`config.mk`:
```
export PLATFORM = ihp-sg13g2
export DESIGN_NAME = multu_hilo
export DESIGN_NICKNAME = d
export VERILOG_FILES = /design/src/rtl/multu_hilo.sv
export SDC_FILE = /design/constraint.sdc
export NUM_CORES = 1
export LEC_CHECK = 0
export ABC_AREA = 0
export BUFFER_PORTS_ARGS = -buffer_cell sg13g2_buf_2
export CAP_MARGIN = 10
export CORE_MARGIN = 22
export CORE_UTILIZATION = 64
export DETAILED_ROUTE_END_ITERATION = 12
export GPL_TIMING_DRIVEN = 0
export PLACE_DENSITY = 0.95
export SLEW_MARGIN = 15
export SYNTH_ARGS = -nofsm -noshare
export SYNTH_HDL_FRONTEND = slang
export SYNTH_SLANG_ARGS = --single-unit
```
`constraint.sdc`:
```
create_clock -name clk -period 2.7 [get_ports clk]
set_input_delay 0.405 -clock clk [delete_from_list [all_inputs] [get_ports clk]]
set_output_delay 0.405 -clock clk [all_outputs]
set_load 0.01 [all_outputs]
```
`src/rtl/multu_hilo.sv`:
```
// Sequential 32x32 unsigned shift-add multiplier with HI/LO registers.
// MULTU launches a 32-cycle run; busy stalls MFHI/MFLO until commit.
module multu_hilo #(
  parameter logic [5:0] MULTU = 6'b011001
) (
  input  logic        clk,
  input  logic        rst,
  input  logic        start,
  input  logic [5:0]  Signal,
  input  logic [31:0] dataA,
  input  logic [31:0] dataB,
  output logic [31:0] HiOut,
  output logic [31:0] LoOut,
  output logic        busy,
  output logic        done
);

  typedef enum logic [1:0] {
    IDLE = 2'd0,
    RUN  = 2'd1,
    DONE = 2'd2
  } state_t;

  state_t      r_state;
  state_t      w_next;
  logic [31:0] r_mcand;
  logic [63:0] r_prod;
  logic [4:0]  r_count;
  logic [31:0] r_hi;
  logic [31:0] r_lo;

  logic        w_accept;
  logic        w_last;
  logic [32:0] w_addend;
  logic [32:0] w_sum;
  logic [63:0] w_prod_nx;

  assign w_accept  = start && (Signal == MULTU);
  assign w_last    = (r_count == 5'd31);
  assign w_addend  = r_prod[0] ? {1'b0, r_mcand} : 33'd0;
  assign w_sum     = {1'b0, r_prod[63:32]} + w_addend;
  // Carry lands in bit 63, so the product stays exact.
  assign w_prod_nx = {w_sum, r_prod[31:1]};

  always_comb begin
    w_next = r_state;
    unique case (r_state)
      IDLE: if (w_accept) w_next = RUN;
      RUN:  if (w_last) w_next = DONE;
      DONE: w_next = IDLE;
      default: w_next = IDLE;
    endcase
  end

  always_ff @(posedge clk) begin
    if (rst) begin
      r_state <= IDLE;
      r_mcand <= 32'd0;
      r_prod  <= 64'd0;
      r_count <= 5'd0;
      r_hi    <= 32'd0;
      r_lo    <= 32'd0;
    end else begin
      r_state <= w_next;
      if (r_state == IDLE && w_accept) begin
        r_mcand <= dataA;
        r_prod  <= {32'd0, dataB};
        r_count <= 5'd0;
      end else if (r_state == RUN) begin
        r_prod  <= w_prod_nx;
        r_count <= r_count + 5'd1;
        if (w_last) begin
          r_hi <= w_prod_nx[63:32];
          r_lo <= w_prod_nx[31:0];
        end
      end
    end
  end

  assign HiOut = r_hi;
  assign LoOut = r_lo;
  assign busy  = (r_state != IDLE);
  assign done  = (r_state == DONE);

endmodule

```
**Word level (Yosys, flattened, before mapping)**

Cells that the tools add are included.
W data, S select, Z words.

- Bits in read-only memories: 0
- Flip-flop bits (word level): 167
- Logic and storage cells: 30
- Memories: 0
- RAM bits: 0
- Bits in latches: 0
- Output and inout bits: 66

- Order comparisons: 0
- Shift-type cells: 0
- Reduce and logical (&&, ||, !) cells: 8
- Divide/modulo/power cells: 0
- $mul: 0
- Bitwise gates (word level): 1
- $add $sub $neg: 2
- Equal/unequal tests: 6
- Muxes and demuxes: 6

Operators by type and width:

| kind | count |
|---|---|
| $mux W32 | 3 |
| $add A32 B32 Y33 | 1 |
| $eq A6 B5 Y1 const B | 1 |
| $add A5 B1 Y5 const B | 1 |
| $eq A5 B5 Y1 const B | 1 |
| $mux W2 | 2 |
| $ne A2 B2 Y1 const B | 2 |
| $pmux W2 S2 | 1 |
| $reduce_bool A2 Y1 | 2 |
| $reduce_and A3 Y1 | 1 |
| $eq A2 B1 Y1 const B | 1 |
| $eq A2 B2 Y1 const B | 1 |
| $logic_and A1 B1 Y1 | 2 |
| $logic_not A2 Y1 | 1 |
| $reduce_and A2 Y1 | 1 |
| $reduce_or A2 Y1 | 1 |
| $not A1 Y1 | 1 |

**Longest topological paths before layout**

Gate-level depths: netlist of the first run.

- Depth in word-level cells: 5
- Gate-level depth with buffers: 14
- Mapped depth without buffers: 10

**Worst setup path after synthesis of the first run**

Ideal clock, no wire load.

- Path kind: register to register
- Start point: register r_prod[34]
- End point: register r_hi[28] (netlist: HiOut[28])
- Stages on the path, launching flop included: 13
- Arrival: 1592 ps
- Required time: 2581 ps
- Path slack: 989 ps
- Buffers on the path: 2
- Path through: dfrbpq_1 -> nand2_2 -> a221oi_1 -> a21oi_1 -> nor4_2 -> a21o_2 -> and3_1 -> buf_2 -> o21ai_1 -> and4_1 -> buf_2 -> or4_1 -> nand3_1

- Longest elaborated chain between the ends: 1

RTL lines:

| item | line | RTL |
|---|---|---|
| from (decl) | 27 | `logic [63:0] r_prod;` |
| from (signal assigned) | 67 | `r_prod <= {32'd0, dataB};` |
| from (signal assigned) | 70 | `r_prod <= w_prod_nx;` |
| $add A32 B32 Y33 | 41 | `assign w_sum = {1'b0, r_prod[63:32]} + w_addend;` |
| to (signal assigned) | 73 | `r_hi <= w_prod_nx[63:32];` |
| to (decl) | 29 | `logic [31:0] r_hi;` |

No other way between the ends.
A chain may end at the register's enable or synchronous reset.

**Final worst setup path of the first run**

- Start point: register r_prod[0]
- End point: register r_hi[9] (netlist: HiOut[9])

- Longest elaborated chain between the ends: 2

RTL lines:

| item | line | RTL |
|---|---|---|
| $mux W32 | 40 | `assign w_addend = r_prod[0] ? {1'b0, r_mcand} : 33'd0;` |
| $add A32 B32 Y33 | 41 |  |

No other way between the ends.

==> results_dict.tcl, run 1 <==
set metrics [dict create \
    finalMaxSlewViolations 0 \
    regArea_um2 8181 \
    nets 1882 \
    violations "fanout limit" \
    totalWireLength_um 63300 \
    p_leak_nw 518.4 \
    viasPerCell 7.132 \
    min_path_type "in -> reg" \
    area_growth_syn_to_layout_pct 25.78 \
    hold_slack_ps 192.6 \
    synth_cell_types 38 \
    ant_nets 0 \
    io_buffers 137 \
    core_um2 29150 \
    seq_area_frac_synth 0.4332 \
    routed-via-count 12940 \
    grt_max_degree 17 \
    h-tree-depth 5 \
    antenna_found_initial 0 \
    place.gp.congestion 0.5675 \
    wl_per_cell_um 34.89 \
    crit_arrival_ps 2940 \
    crit_required_ps 2940 \
    post-route-period-util 0.9997 \
    clk_latency_ps 380 \
    cts_tree "built" \
    drc 0 \
    hpwlAfterDp_um 42460 \
    worst_slack_ps 0.8871 \
    initial_core_util 0.6481 \
    worstMarginPinSlew_ps 386.2 \
    track_usage 0.1805 \
    die_h_um 215.8 \
    path_clk_slew_ps 30 \
    period_minus_slack_ps 2699 \
    syn_inst 1347 \
    grt_overflow 0 \
    postCtsHoldBufs 0 \
    final_area_um2 23760 \
    drive_gt1_frac 0.1400 \
    cp-end-kind "register" \
    root_buffer "buf_8" \
    first_pass_iters 7 \
    ir_drop_v 0.006519 \
    drv_fanout 1 \
    grt_pass1_vias 12030 \
    power.density_nw_per_um2 260.7 \
    start_kind "register" \
    r2r_setup_slack_ps 0.9 \
    ys_warn_count 1 \
    drtIter0Drc 1616 \
    crit_fanout 8 \
    taps 0 \
    fin_skew_ps 11.08 \
    nFillCells 1062 \
    netlist_area_um2 18890 \
    ys_ff_latch 167 \
    fp.dieW_um 215.8 \
    synthFlopType "dfrbpq_1" \
    hold_violations 0 \
    cts_buffers 49 \
    place_area_um2 22100 \
    fmax_mhz 370.5 \
    outcome "finished, violations left" \
    dp_slack_ps -1066 \
    finalSetupViolations 0 \
    drv_cap 0 \
    cts_buffer_depth 3 \
    ios 139 \
    rows 45 \
    multi_input_area_um2 9299 \
    grt_pass1_wl_um 92240 \
    fp.dieArea_um2 46570 \
    synth.avg_cell_area_um2 14.02 \
    relSlewSlack 0.8460 \
    cts_num_sinks 167 \
    critPathKind "reg -> reg" \
    n_antenna_cell 0 \
]
-- final cells by class --
| cell class | count | share of cell area |
|---|---|---|
| buffer | 132 | 0.04971 |
| timing repair buffer | 245 | 0.08889 |
| tie | 167 | 0.05101 |
| sequential | 167 | 0.3443 |
| multi-input combinational | 1006 | 0.3914 |
| clock inverter | 7 | 0.001604 |
| clock buffer | 49 | 0.06331 |
| inverter | 41 | 0.009775 |
-- path summary, 6_finish.rpt --
path	endpoint	from	depth (start not counted)
max	HiOut[9]	r_prod[0]	16
min reg2reg	LoOut[12]	LoOut[12]	2
min	r_mcand[4]	dataA[4]	3
max reg2reg	HiOut[9]	r_prod[0]	16
-- cells in the final DEF (no fill, tap or decap), types with 9 or more instances in the layout --
cell type / instances
a21o_1: 13
a21oi_1: 165
a221oi_1: 12
a22oi_1: 64
and2_1: 29
buf_1: 184
buf_16: 16
buf_2: 165
buf_4: 22
buf_8: 39
dfrbpq_1: 167
inv_1: 45
nand2_1: 251
nand2b_1: 13
nand3_1: 47
nor2_1: 99
nor2b_1: 30
nor3_1: 39
o21ai_1: 112
or2_1: 11
or3_1: 9
tiehi: 167
xnor2_1: 36
xor2_1: 26
-- through the flow --
stage                     setup TNS (ps)  instances    util  power [mW]
after global routing              -19.39       1814  0.8151       6.284
after CTS                              0       1812  0.8139       6.147
final                                  0       1814  0.8151       6.194
after global placement                 0       1650  0.7320       3.510
after detailed placement          -40160       1755  0.7582       3.525
after floorplan                        0       1513       -       3.452
-- metal layers --
metal	track usage	wire length, µm
Metal5	0.004182	984
Metal4	0.06240	11850
Metal3	0.2512	24670
Metal2	0.4321	25790
-- worst max-delay path, stage by stage (launching register included) --
cell      delay, ps
dfrbpq_1        190
buf_8            90
buf_4           120
inv_4            50
buf_2           170
buf_1           180
buf_2           200
buf_4           160
buf_2           180
nor3_1          100
o21ai_1         230
a21oi_1         200
o21ai_1         180
and3_1          160
xnor2_1         150
buf_1           120
a21oi_1          60
-- power by group --
| part | internal (mW) | switching, mW |
|---|---|---|
| registers | 3.36 | 0.00291 |
| clock network | 1.77 | 0.907 |
| logic | 0.0455 | 0.114 |
-- cell families (layout without fill, tap and decap cells) --
logic type             after synthesis  in the layout  share of synthesized area
buffers and inverters              173            474                    0.07426
AO/OA/AOI/OAI                      370            370                     0.1908
multiplexers                         3              3                   0.002882
other                                1            167                  0.0003843
AND/OR/NAND/NOR                    571            571                     0.2508
flip-flops                         167            167                     0.4332
XOR/XNOR                            62             62                    0.04765
-- registers in the layout, indices dropped and copies added, names as in the netlist --
signal,cells
r_prod,64
r_count,5
HiOut,32
r_mcand,32
LoOut,32
r_state,2
-- repair_timing --
item / CTS / global route
resized for setup: 20 / 3
setup buffers: 1 / 2
pin swaps: 1 / 1
endpoints found under the setup margin: 57 / 5
-- cells in the mapped netlist, types with 2 or more instances --
library cell / n / area [µm²]
and4_1: 5 / 72.58
a21oi_1: 165 / 1497
and2_1: 29 / 263.1
nand2b_1: 13 / 117.9
o21ai_1: 112 / 1016
xor2_1: 26 / 377.4
buf_1: 87 / 631.4
a221oi_1: 12 / 174.2
a21oi_2: 3 / 43.55
dfrbpq_1: 167 / 8181
buf_4: 16 / 232.2
and3_1: 7 / 88.91
inv_2: 2 / 14.52
nor2_2: 2 / 21.77
a22oi_1: 64 / 694.3
nand4_1: 7 / 76.20
nor2_1: 99 / 718.5
nand3_1: 47 / 426.4
buf_8: 3 / 70.76
nand2_1: 251 / 1822
or3_1: 9 / 114.3
mux2_1: 3 / 54.43
a21o_1: 13 / 165.1
nor2b_1: 30 / 272.2
xnor2_1: 36 / 522.5
nand3b_1: 7 / 88.91
buf_2: 26 / 235.9
or2_1: 11 / 99.79
inv_1: 38 / 206.8
or4_1: 6 / 87.09
nor4_1: 6 / 65.32
nor3_1: 39 / 353.8
No activity file was read; power rests on OpenSTA's default activity.
==> inputs of run 2 (changes only) <==
PLACE_DENSITY = 0.88   (was 0.95)
==> results_dict.tcl, run 2 (same netlist as run 1, synthesis figures left out) <==
set metrics [dict create \
    dp_cells 1755 \
    multi_input_area_um2 9310 \
    ant_nets 0 \
    p_leak_nw 495.0 \
    outcome "finished, violations left" \
    area_growth_syn_to_layout_pct 25.83 \
    slowest_delay_ps 220 \
    fin_skew_ps 11.18 \
    wl_per_cell_um 31.75 \
    r2r_setup_slack_ps 90 \
    final_common_cell "nand2_1" \
    taps 0 \
    worstReg2RegStart "r_prod[0]" \
    ff2ff_path_depth 20 \
    io_buffers 137 \
    worstMarginPinSlew_ps 352.1 \
    viasPerCell 6.717 \
    drc 0 \
    grt_max_degree 17 \
    grt_setup_unrepaired "no" \
    hold_depth 3 \
    grt_overflow 0 \
    fp.dieW_um 215.8 \
    drive_gt1_frac 0.1418 \
    power.density_nw_per_um2 259.0 \
    totalWireLength_um 57540 \
    layout.cells.most_common_list "nand2_1, buf_1, dfrbpq_1, tiehi, a21oi_1" \
    cts_buffer_depth 3 \
    hpwlAfterDp_um 41750 \
    first_pass_iters 5 \
    hold_end "r_mcand[23]" \
    place_area_um2 22100 \
    crit_required_ps 2940 \
    start_kind "register" \
    n_antenna_cell 0 \
    period_minus_slack_ps 2606 \
    grt_pass1_wl_um 83960 \
    largest_reg_flops 64 \
    final_area_um2 23770 \
    min_path_type "in -> reg" \
    crit_fanout 8 \
    path_clk_slew_ps 30 \
    core_um2 29150 \
    cts_tree "built" \
    track_usage 0.1631 \
    relSlewSlack 0.8596 \
    place.gp.congestion 0.5450 \
    crit_family "buffers and inverters" \
    nets 1880 \
    post-route-period-util 0.9653 \
    clk_latency_ps 380 \
    postCtsHoldBufs 0 \
    rows 45 \
    finalMaxSlewViolations 0 \
    cp_num_buf_inv 15 \
    total_power_mw 6.156 \
    routed-via-count 12170 \
    regArea_um2 8181 \
    antenna_found_initial 0 \
    drv_fanout 1 \
    die_h_um 215.8 \
    initial_core_util 0.6481 \
    root_buffer "buf_8" \
    critPathKind "reg -> reg" \
    hold_violations 0 \
    h-tree-depth 5 \
    fmax_mhz 383.7 \
    violations "fanout limit" \
    regMostFlops "r_prod" \
    drv_cap 0 \
    crit_top_cell "buf_4" \
    crit_arrival_ps 2840 \
    nFillCells 1159 \
    cts_buffers 49 \
    ir_drop_v 0.003753 \
    ios 139 \
    crit_path_cell_trace "buf_8 > buf_8 > buf_4 > buf_4 > buf_4 > buf_4 > buf_4 > buf_8 > buf_4 > buf_8 > buf_4 > buf_4 > buf_4 > buf_4 > nand2_1 > xor2_1 > xnor2_1 > buf_2 > nor2_2 > nor3_2" \
    timing.rr.end "HiOut[21]" \
    drtIter0Drc 1192 \
    final_cells 1812 \
    grt_pass1_vias 11120 \
    hp-start "dataA[23]" \
    critPathSlowestCell "dfrbpq_1" \
    cp-end-kind "register" \
    finalSetupViolations 0 \
    fp.dieArea_um2 46570 \
    cts_num_sinks 167 \
]
==> run 2: stage by stage <==
step	TNS (ps)	util	hold WS, ps	setup WS [ps]
final	0	0.8154	200.6	93.63
after floorplan	0	-	283.3	988.7
after global routing	0	0.8154	175.8	21.59
after global placement	0	0.7320	285.8	446.3
after detailed placement	-45300	0.7582	290.2	-1237
after CTS	0	0.8147	177.6	12.65
==> run 2: worst reg2reg max path, stage delays in order, from the launching register on <==
cell,delay (ps)
dfrbpq_1,220
buf_8,110
buf_8,90
buf_4,110
buf_4,130
buf_4,120
buf_4,130
buf_4,130
buf_8,100
buf_4,120
buf_8,100
buf_4,120
buf_4,150
buf_4,140
buf_4,140
nand2_1,80
xor2_1,110
xnor2_1,110
buf_2,110
nor2_2,50
nor3_2,90
==> run 2: final cells by class <==
cell class | count | share of cell area
multi-input cells | 1006 | 0.3917
flip-flops and latches | 167 | 0.3442
repair buffers | 243 | 0.08832
clock buffers | 49 | 0.06328
tie cells | 167 | 0.05099
plain buffers | 132 | 0.05015
inverters | 41 | 0.009771
clock inverters | 7 | 0.001603
==> run 2: report_power, final <==
group          switching, mW  total [mW]  internal (mW)
Combinational          0.108       0.153         0.0456
Clock                  0.876        2.64           1.77
Sequential           0.00259        3.36           3.36
==> run 2: how the worst max path moves through the flow <==
| stage | from | endpoint | slack (ps) | cells after the start |
|---|---|---|---|---|
| global placement | r_prod[0] | HiOut[21] | 450 | 12 |
| finish | r_prod[0] | HiOut[21] | 90 | 20 |
| floorplan | r_prod[34] | HiOut[28] | 990 | 12 |
| global route | r_prod[0] | r_prod[31] | 20 | 19 |
| detailed placement | r_prod[0] | HiOut[21] | -1240 | 19 |
| CTS | r_prod[0] | HiOut[21] | 10 | 20 |
==> run 2: timing repair <==
item                                   4_1_cts  5_1_grt
gates cloned                                 0        0
gates resized for setup                     23        4
setup buffers                                1        0
setup endpoints to repair                   57       31
endpoints found under the hold margin        0        0
pin swaps                                    1        0
==> run 2: metal layers <==
layer | wire [µm] | GRT usage | vias up
Metal2 | 25090 | 0.4046 | 5507
Metal1 | - | - | 5469
Metal5 | 602 | 0.002357 | -
Metal4 | 8273 | 0.02853 | 80
Metal3 | 23570 | 0.2391 | 1116
